`config.mk`:
```
export PLATFORM = asap7
export DESIGN_NAME = cpu_run_monitor
export DESIGN_NICKNAME = d
export VERILOG_FILES = /design/src/rtl/cpu_run_monitor.sv
export SDC_FILE = /design/constraint.sdc
export NUM_CORES = 1
export LEC_CHECK = 0
export CORE_ASPECT_RATIO = 1.25
export CORE_MARGIN = 1.2
export CORE_UTILIZATION = 59
export CORNER = TC
export CTS_CLUSTER_DIAMETER = 5
export DETAILED_ROUTE_END_ITERATION = 8
export DONT_BUFFER_PORTS = 1
export GPL_ROUTABILITY_DRIVEN = 0
export PLACE_DENSITY = 0.74
export SYNTH_ARGS = -nofsm -noshare
export SYNTH_HDL_FRONTEND = slang
export SYNTH_SLANG_ARGS = --single-unit
```
`constraint.sdc`:
```
# times in ps, capacitances in fF
create_clock -name clk -period 713 [get_ports clk]
set_input_delay 142.6 -clock clk [delete_from_list [all_inputs] [get_ports clk]]
set_output_delay 142.6 -clock clk [all_outputs]
set_load 2 [all_outputs]
```
`src/rtl/cpu_run_monitor.sv`:
```
// Run controller and monitor for a CPU under test: sequences the CPU reset,
// counts run cycles and retired instructions, and latches halt/timeout status.
module cpu_run_monitor #(
    parameter int ADDR_LEN     = 32,
    parameter int INSTR_LEN    = 32,
    parameter int CNT_W        = 32,
    parameter int RESET_CYCLES = 1,
    parameter int MAX_CYCLES   = 100,
    parameter int STALL_LIMIT  = 16,
    parameter int HALT_EN      = 1,
    parameter logic [INSTR_LEN-1:0] HALT_INSTR = {INSTR_LEN{1'b1}}
) (
    input  logic                 clk,
    input  logic                 rst,
    input  logic                 start,
    input  logic                 abort,
    input  logic [ADDR_LEN-1:0]  pc,
    input  logic [INSTR_LEN-1:0] inst,
    output logic                 cpu_rst,
    output logic                 running,
    output logic                 done,
    output logic                 halted,
    output logic                 timeout,
    output logic [CNT_W-1:0]     cycle_cnt,
    output logic [CNT_W-1:0]     instr_cnt,
    output logic [ADDR_LEN-1:0]  final_pc
);

    localparam int RST_LOAD = (RESET_CYCLES < 1) ? 1 : RESET_CYCLES;
    localparam logic [31:0]      RST_LOAD_V = 32'(RST_LOAD);
    localparam logic [CNT_W-1:0] MAX_M1     = CNT_W'(MAX_CYCLES - 1);
    localparam logic [CNT_W-1:0] STALL_M1   = CNT_W'(STALL_LIMIT - 1);

    typedef enum logic [2:0] {
        S_IDLE    = 3'd0,
        S_RESET   = 3'd1,
        S_RUN     = 3'd2,
        S_HALTED  = 3'd3,
        S_TIMEOUT = 3'd4
    } state_t;

    state_t              state_r;
    logic [31:0]         rst_cnt_r;
    logic [ADDR_LEN-1:0] prev_pc_r;
    logic [CNT_W-1:0]    stall_cnt_r;
    logic                first_r;

    logic pc_same_s;
    logic stall_hit_s;
    logic op_hit_s;
    logic halt_s;
    logic timeout_s;
    logic restart_s;

    // Saturating increment: counters stick at all-ones instead of wrapping.
    function automatic logic [CNT_W-1:0] sat_inc(input logic [CNT_W-1:0] v);
        if (&v) begin
            return v;
        end else begin
            return v + {{(CNT_W-1){1'b0}}, 1'b1};
        end
    endfunction

    // End-of-run and restart conditions evaluated from the current RUN sample.
    always_comb begin
        pc_same_s   = (pc == prev_pc_r);
        stall_hit_s = !first_r && pc_same_s && (stall_cnt_r == STALL_M1);
        op_hit_s    = (HALT_EN != 0) && (inst == HALT_INSTR);
        halt_s      = stall_hit_s || op_hit_s;
        timeout_s   = (cycle_cnt == MAX_M1);
        restart_s   = start && ((state_r == S_IDLE) || (state_r == S_HALTED) ||
                                (state_r == S_TIMEOUT));
    end

    // Run sequencer with all status outputs registered alongside the state.
    always_ff @(posedge clk or negedge rst) begin
        if (!rst) begin
            state_r     <= S_IDLE;
            rst_cnt_r   <= 32'd0;
            prev_pc_r   <= {ADDR_LEN{1'b0}};
            stall_cnt_r <= {CNT_W{1'b0}};
            first_r     <= 1'b0;
            cpu_rst     <= 1'b1;
            running     <= 1'b0;
            done        <= 1'b0;
            halted      <= 1'b0;
            timeout     <= 1'b0;
            cycle_cnt   <= {CNT_W{1'b0}};
            instr_cnt   <= {CNT_W{1'b0}};
            final_pc    <= {ADDR_LEN{1'b0}};
        end else if (abort) begin
            // Counters and final_pc are deliberately kept for post-mortem reads.
            state_r <= S_IDLE;
            cpu_rst <= 1'b1;
            running <= 1'b0;
            done    <= 1'b0;
            halted  <= 1'b0;
            timeout <= 1'b0;
        end else if (restart_s) begin
            state_r     <= S_RESET;
            rst_cnt_r   <= RST_LOAD_V;
            stall_cnt_r <= {CNT_W{1'b0}};
            first_r     <= 1'b1;
            cpu_rst     <= 1'b1;
            running     <= 1'b0;
            done        <= 1'b0;
            halted      <= 1'b0;
            timeout     <= 1'b0;
            cycle_cnt   <= {CNT_W{1'b0}};
            instr_cnt   <= {CNT_W{1'b0}};
            final_pc    <= {ADDR_LEN{1'b0}};
        end else begin
            case (state_r)
                S_IDLE: begin
                    cpu_rst <= 1'b1;
                end
                S_RESET: begin
                    if (rst_cnt_r <= 32'd1) begin
                        state_r <= S_RUN;
                        cpu_rst <= 1'b0;
                        running <= 1'b1;
                        first_r <= 1'b1;
                    end else begin
                        rst_cnt_r <= rst_cnt_r - 32'd1;
                    end
                end
                S_RUN: begin
                    cycle_cnt <= sat_inc(cycle_cnt);
                    prev_pc_r <= pc;
                    first_r   <= 1'b0;
                    // The first RUN sample only seeds prev_pc.
                    if (!first_r) begin
                        if (!pc_same_s) begin
                            instr_cnt   <= sat_inc(instr_cnt);
                            stall_cnt_r <= {CNT_W{1'b0}};
                        end else begin
                            stall_cnt_r <= sat_inc(stall_cnt_r);
                        end
                    end
                    if (halt_s) begin
                        state_r  <= S_HALTED;
                        running  <= 1'b0;
                        done     <= 1'b1;
                        halted   <= 1'b1;
                        final_pc <= pc;
                    end else if (timeout_s) begin
                        state_r  <= S_TIMEOUT;
                        running  <= 1'b0;
                        done     <= 1'b1;
                        timeout  <= 1'b1;
                        final_pc <= pc;
                    end
                end
                S_HALTED, S_TIMEOUT: begin
                    cpu_rst <= 1'b0;
                    running <= 1'b0;
                    done    <= 1'b1;
                end
                default: begin
                    state_r <= S_IDLE;
                    cpu_rst <= 1'b1;
                    running <= 1'b0;
                    done    <= 1'b0;
                    halted  <= 1'b0;
                    timeout <= 1'b0;
                end
            endcase
        end
    end

endmodule

```
==> results of run 1 <==
-- cells by family (layout without fill, tap and decap cells) --
group	after synthesis	after routing	synth area share
flops	201	201	0.4644
simple gates	407	407	0.2338
compound gates	304	304	0.1944
xor+xnor	43	43	0.04203
other cells	1	201	0.0002666
buf+inv	202	204	0.06505
-- flip-flops by register name, indices dropped and copies added (netlist names), 3 cells and up --
| name | count |
|---|---|
| cycle_cnt | 32 |
| stall_cnt_r | 32 |
| instr_cnt | 32 |
| prev_pc_r | 32 |
| final_pc | 32 |
| state_r | 3 |
| rst_cnt_r | 32 |
-- area by class of cell --
type | count | area (sq um) | share of cell area
clock inverters | 13 | 1.210 | 0.006698
clock buffers | 39 | 6.284 | 0.03478
tie cells | 201 | 8.792 | 0.04866
flip-flops and latches | 201 | 76.20 | 0.4218
repair buffers | 8 | 0.7582 | 0.004197
multi-input cells | 754 | 77.16 | 0.4271
well taps | 136 | 3.966 | 0.02195
inverters | 144 | 6.299 | 0.03486
-- placed cells by master (no fill, tap or decap) --
| cell type | instances |
|---|---|
| AND5x1 | 15 |
| DFFASRHQNx1 | 201 |
| NAND3x1 | 4 |
| BUFx4 | 3 |
| INVx5 | 3 |
| INVx4 | 3 |
| OAI22x1 | 6 |
| OR4x1 | 52 |
| AOI22x1 | 1 |
| NAND2x2 | 1 |
| BUFx8 | 29 |
| AND4x1 | 56 |
| BUFx2 | 4 |
| BUFx10 | 3 |
| AND3x1 | 32 |
| OR5x1 | 13 |
| AND2x2 | 32 |
| XOR2x2 | 16 |
| AOI21x1 | 28 |
| AO21x1 | 119 |
| NAND2x1 | 37 |
| OA211x2 | 2 |
| TIEHIx1 | 201 |
| INVx1 | 144 |
| OA21x2 | 46 |
| AO221x1 | 2 |
| OR2x2 | 26 |
| OAI21x1 | 42 |
| INVx6 | 3 |
| AO22x1 | 2 |
| AO32x1 | 52 |
| BUFx3 | 7 |
| OR3x1 | 53 |
| AOI211x1 | 3 |
| NOR2x1 | 85 |
| BUFx6f | 1 |
| AO31x2 | 1 |
| OR3x2 | 1 |
| XNOR2x2 | 27 |
| INVx3 | 4 |
-- power by group through the flow --
stage	sequential, uW	combinational (uW)	clock, uW
after CTS	452	480	319
final	453	482	317
after global routing	459	505	330
after detailed placement	457	479	0
after floorplan	442	450	0
after global placement	456	475	0
-- worst max-delay path by stage --
stage / cells after the start / endpoint / start / slack [ps]
floorplan: 9 / instr_cnt[22] / abort / 265
global placement: 7 / stall_cnt_r[25] / stall_cnt_r[1] / 192
detailed placement: 7 / stall_cnt_r[13] / stall_cnt_r[1] / 187
CTS: 7 / stall_cnt_r[25] / stall_cnt_r[1] / 181
global route: 7 / stall_cnt_r[25] / stall_cnt_r[1] / 162
finish: 7 / stall_cnt_r[25] / stall_cnt_r[1] / 178
-- metal layers --
| metal | vias up | part of all wire | GRT usage |
|---|---|---|---|
| M5 | 0 | 0.043 | 0.02481 |
| M4 | 140 | 0.13 | 0.04111 |
| M2 | 6422 | 0.33 | 0.2439 |
| M3 | 882 | 0.49 | 0.2296 |
| M6 | 0 | 0 | 0 |
| M1 | 4268 | - | - |
| M7 | - | 0 | 0 |
-- metrics by stage --
| step | total power, uW | hold slack (ps) | cell area [sq um] | utilization |
|---|---|---|---|---|
| final | 1251 | 18.11 | 180.7 | 0.6626 |
| after CTS | 1251 | 16.49 | 180.7 | 0.6626 |
| after global routing | 1294 | 13.66 | 180.7 | 0.6626 |
| after detailed placement | 936.4 | 60.98 | 173.2 | 0.6351 |
| after floorplan | 891.9 | 56.51 | 172.8 | - |
| after global placement | 930.8 | 59.60 | 173.2 | 0.6351 |
==> metrics.yaml, run 1 <==
status: "finished clean"
drtIter0Drc: 246
power_density_mw_per_mm2: 6926
hold_path.class: "primary input to async pin"
grtUsageTotal: 0.1102
hold_viol: 0
drc_errors: 0
cts_tree: "built"
instances_no_fill: 1496
die_x_um: 17.32
cts_made_buffers: 29
slew_headroom: 0.1391
syn_area_per_cell_sq_um: 0.1417
vdd_drop_max_mv: 2.623
pwr-share-comb: 0.385
worst_setup_path_end_kind: "flop"
dp_cells: 1444
ys_seq_elements: 201
maxCapViolCount: 0
io_buffers: 0
cp.arrival_ps: 614
syn-cell-area_sq_um: 164.1
core_area_sq_um: 272.6
synth_seq_area_share: 0.4644
route.m4.wl_um: 453
timing.fmax_ghz: 1.870
worstSetupPathType: "flop to flop"
overflow: 0
die_h_um: 21.04
net-switching-power_uw: 481.9
vias: 11710
cts_max_path_buffers: 3
fin_setup_tns_ps: 0
worst-path-buf-inv: 0
cp_max_fo: 23
fin_crit_sh: 0.7501
worst_path_max_delay_cell: "OAI21x1"
p_int_uw: 769.3
drive_gt1_frac: 0.1559
reg2reg_from: "stall_cnt_r[1]"
yosys.area.top_type: "DFFASRHQNx1"
synth_top_area_frac: 0.4644
crit_family: "simple AND/OR/NAND/NOR gates"
p_clk_frac: 0.253
r2r-end: "stall_cnt_r[25]"
crit_path_frequent_cell: "OR4x1"
clkSinkCount: 201
final.setup.worst_slack_ps: 178.2
final_nets: 1407
setup_viol: 0
cts_resized: 0
synth_common_cells: "201 x DFFASRHQNx1, 144 x INVx1, 119 x AO21x1"
cts_max_level: 1
period_needed_ps: 534.8
synth_ff_type: "DFFASRHQNx1"
grt_pass1_vias: 10640
dp_slack_ps: 187.3
clk_pin_slew_ps: 17
yosys.cell_types.count: 33
place_hpwl_um: 2382
wl_m2_um: 1131
slew_viol_final: 0
antennaDiodeCount: 0
rows: 68
grt_pass1_wl_um: 5401
initial_core_util: 0.6018
grt_max_degree: 202
swShare: 0.3851
yosys_warnings: 1
tightest_slew_ps: 275.5
final.setup_skew_ps: 8.746
insertion_delay_ps: 103
critPathMaxStageDelay_ps: 97
cts_root_buf: "BUFx4"
cts_hold_buffers: 0
viasPerCell: 7.829
r2r_cells: 7
power_frac_seq: 0.362
antenna_left: 0
synthTopCellsByArea: "DFFASRHQNx1 46%, AO21x1 6.3%, NOR2x1 4.5%"
pin_count: 169
rsz0062_at_grt: "false"
design.die.area_sq_um: 364.4
worstPathRequired_ps: 792
dr.pass1.iters: 4
postCtsSetupBuffers: 0
r2r_slack_ps: 178
nFillCells: 1512
synthCells: 1158
area_delta_synth_final_pct: 10.11
yosysMostFrequentCell: "DFFASRHQNx1"
drt-wirelength-per-cell_um: 2.274
start_kind: "flop"
async_reset_ff_frac: 1.000
p_leak_uw: 0.1210
worstPathCellList: "OR4x1 -> OR4x1 -> OR3x1 -> OR4x1 -> OAI21x1 -> OA21x2 -> OR2x2"
wl_m3_um: 1670
wirelength_um: 3402
No activity file was read; power rests on OpenSTA's default activity.
==> inputs of run 2 (changes only) <==
- CORE_UTILIZATION: 59 -> 58
- PLACE_DENSITY: 0.74 -> 0.76
- clock period: 713 -> 470 ps (I/O delays scaled with it)
==> metrics.yaml, run 2 (synthesized netlist as in run 1, its figures left out) <==
power_density_mw_per_mm2: 10350  # +49%
worstPathCellList: "OR5x1 -> OR5x1 -> OR4x1 -> OR3x2 -> NAND2x2 -> AO21x1 -> AO32x1"
start_kind: "flop"
rows: 69  # +1.5%
worstPathRequired_ps: 554  # -238 ps
critPathMaxStageDelay_ps: 72  # -25 ps
grt_pass1_vias: 10810  # +1.6%
vias: 12080  # +3.1%
slew_viol_final: 0  # unchanged
grt_max_degree: 202  # unchanged
fin_setup_tns_ps: 0  # unchanged
final.setup_skew_ps: 8.377  # -0.3686 ps
tightest_slew_ps: 222.2  # -53.32 ps
clk_pin_slew_ps: 16  # about the same
nFillCells: 1418  # -6.2%
layout_common_cells: "201 x DFFASRHQNx1, 201 x TIEHIx1, 144 x INVx1, 119 x AO21x1, 85 x NOR2x1"
drive_gt1_frac: 0.1870  # +0.03109
setup_viol: 0  # unchanged
cts_made_buffers: 28  # -3.4%
crit_path_frequent_cell: "OR5x1"
cts_max_path_buffers: 3  # unchanged
rsz0062_at_grt: "false"
cp_max_fo: 23  # unchanged
design_area_sq_um: 185.7  # +2.8%
initial_core_util: 0.5888  # -0.01300
slew_headroom: 0.3057  # +0.1666
drt-wirelength-per-cell_um: 2.274  # about the same
cts_max_level: 1  # unchanged
worstSetupPathType: "flop to flop"
antennaDiodeCount: 0  # unchanged
cts_root_buf: "BUFx4"
worst_path_max_delay_cell: "DFFASRHQNx1"
insertion_delay_ps: 101  # about the same
postCtsSetupBuffers: 0  # unchanged
design.die.area_sq_um: 369.9  # +1.5%
drtIter0Drc: 286  # +16%
die_x_um: 17.44  # +0.74%
io_buffers: 0  # unchanged
cts_hold_buffers: 33  # +33
timing.fmax_ghz: 2.255  # +21%
dp_slack_ps: 29.06  # -158.3 ps
status: "finished clean"
worst_setup_path_end_kind: "flop"
worst-path-buf-inv: 0  # unchanged
crit_family: "simple AND/OR/NAND/NOR gates"
grt_pass1_wl_um: 5527  # +2.3%
dr.pass1.iters: 4  # unchanged
cts_tree: "built"
final_nets: 1459  # +3.7%
viasPerCell: 7.790  # -0.49%
vdd_drop_max_mv: 3.359  # +28%
multi_input_comb_area_sq_um: 77.16  # unchanged
instances_no_fill: 1550  # +3.6%
drc_errors: 0  # unchanged
p_leak_uw: 0.1277  # +5.5%
fin_crit_sh: 0.9433  # +0.1932
placed_cell_area_sq_um: 174.7  # +0.89%
overflow: 0  # unchanged
cp.arrival_ps: 527  # -87 ps
hold_path.class: "primary input to async pin"
period_needed_ps: 443.4  # -91.45 ps
antenna_left: 0  # unchanged
dp_cells: 1463  # +1.3%
clkSinkCount: 201  # unchanged
grtUsageTotal: 0.1119  # +0.001666
regArea_sq_um: 76.20  # unchanged
maxCapViolCount: 0  # unchanged
area_delta_synth_final_pct: 13.21
core_area_sq_um: 278.7  # +2.2%
final.setup.worst_slack_ps: 26.63  # -151.5 ps
place_hpwl_um: 2430  # +2.0%
die_h_um: 21.20  # +0.76%
pin_count: 169  # unchanged
hold_viol: 0  # unchanged
wirelength_um: 3525  # +3.6%
holdWs_ps: 11.75  # -6.355 ps
[run 2: changes by cell type in the layout (fill, tap and decap cells not counted), sizes merged]
cell	change
BUF	+56
CKINVDC	+1
INV	-5
[run 2: path summary, 6_finish.rpt]
| path | from | end | slack, ps | cells after the start |
|---|---|---|---|---|
| setup / recovery | cycle_cnt[16] | cycle_cnt[17] | 27 | 7 |
| max in group asynchronous | rst | cpu_rst | 320 | 3 |
| setup reg to reg | cycle_cnt[16] | cycle_cnt[17] | 27 | 7 |
| hold reg to reg | stall_cnt_r[3] | stall_cnt_r[3] | 61 | 1 |
| min in group clk | abort | cycle_cnt[31] | 14 | 2 |
| hold / removal | rst | instr_cnt[10] | 12 | 2 |
[run 2: final cells by class]
| class | count | share of cell area |
|---|---|---|
| clock inverters | 9 | 0.005808 |
| tie cells | 201 | 0.04733 |
| repair buffers | 61 | 0.03069 |
| clock buffers | 42 | 0.03501 |
| inverters | 144 | 0.03391 |
| multi-input cells | 754 | 0.4154 |
| flip-flops and latches | 201 | 0.4102 |
| well taps | 138 | 0.02166 |
[run 2: per-layer routing]
metal  vias up  routed length (um)  track usage
M4         133                 448      0.03894
M5           0                 120      0.02704
M3         865                1816       0.2329
M6           0                   0            0
M2        6705                1139       0.2487
M7           -                   0            0
M1        4372                   -            -
[run 2: worst register-to-register path, stage by stage, from the launching register on]
cell and delay [ps]:
DFFASRHQNx1 72, OR5x1 64, OR5x1 67, OR4x1 58
OR3x2 50, NAND2x2 52, AO21x1 37, AO32x1 27
[run 2: stage by stage]
| stage | power [uW] | util |
|---|---|---|
| 6_report | 1923 | 0.6666 |
| 5_1_grt | 1991 | 0.6666 |
| 4_1_cts | 1922 | 0.6632 |
| 3_5_place_dp | 1434 | 0.6270 |
| 3_3_place_gp | 1426 | 0.6270 |
| 2_1_floorplan | 1353 | - |
[run 2: power by group]
| group | leakage [uW] | internal [uW] | switching (uW) |
|---|---|---|---|
| combinational | 0.0876 | 354 | 417 |
| sequential | 0.0304 | 560 | 117 |
| clock | 0.00974 | 270 | 205 |
| total | 0.128 | 1180 | 739 |
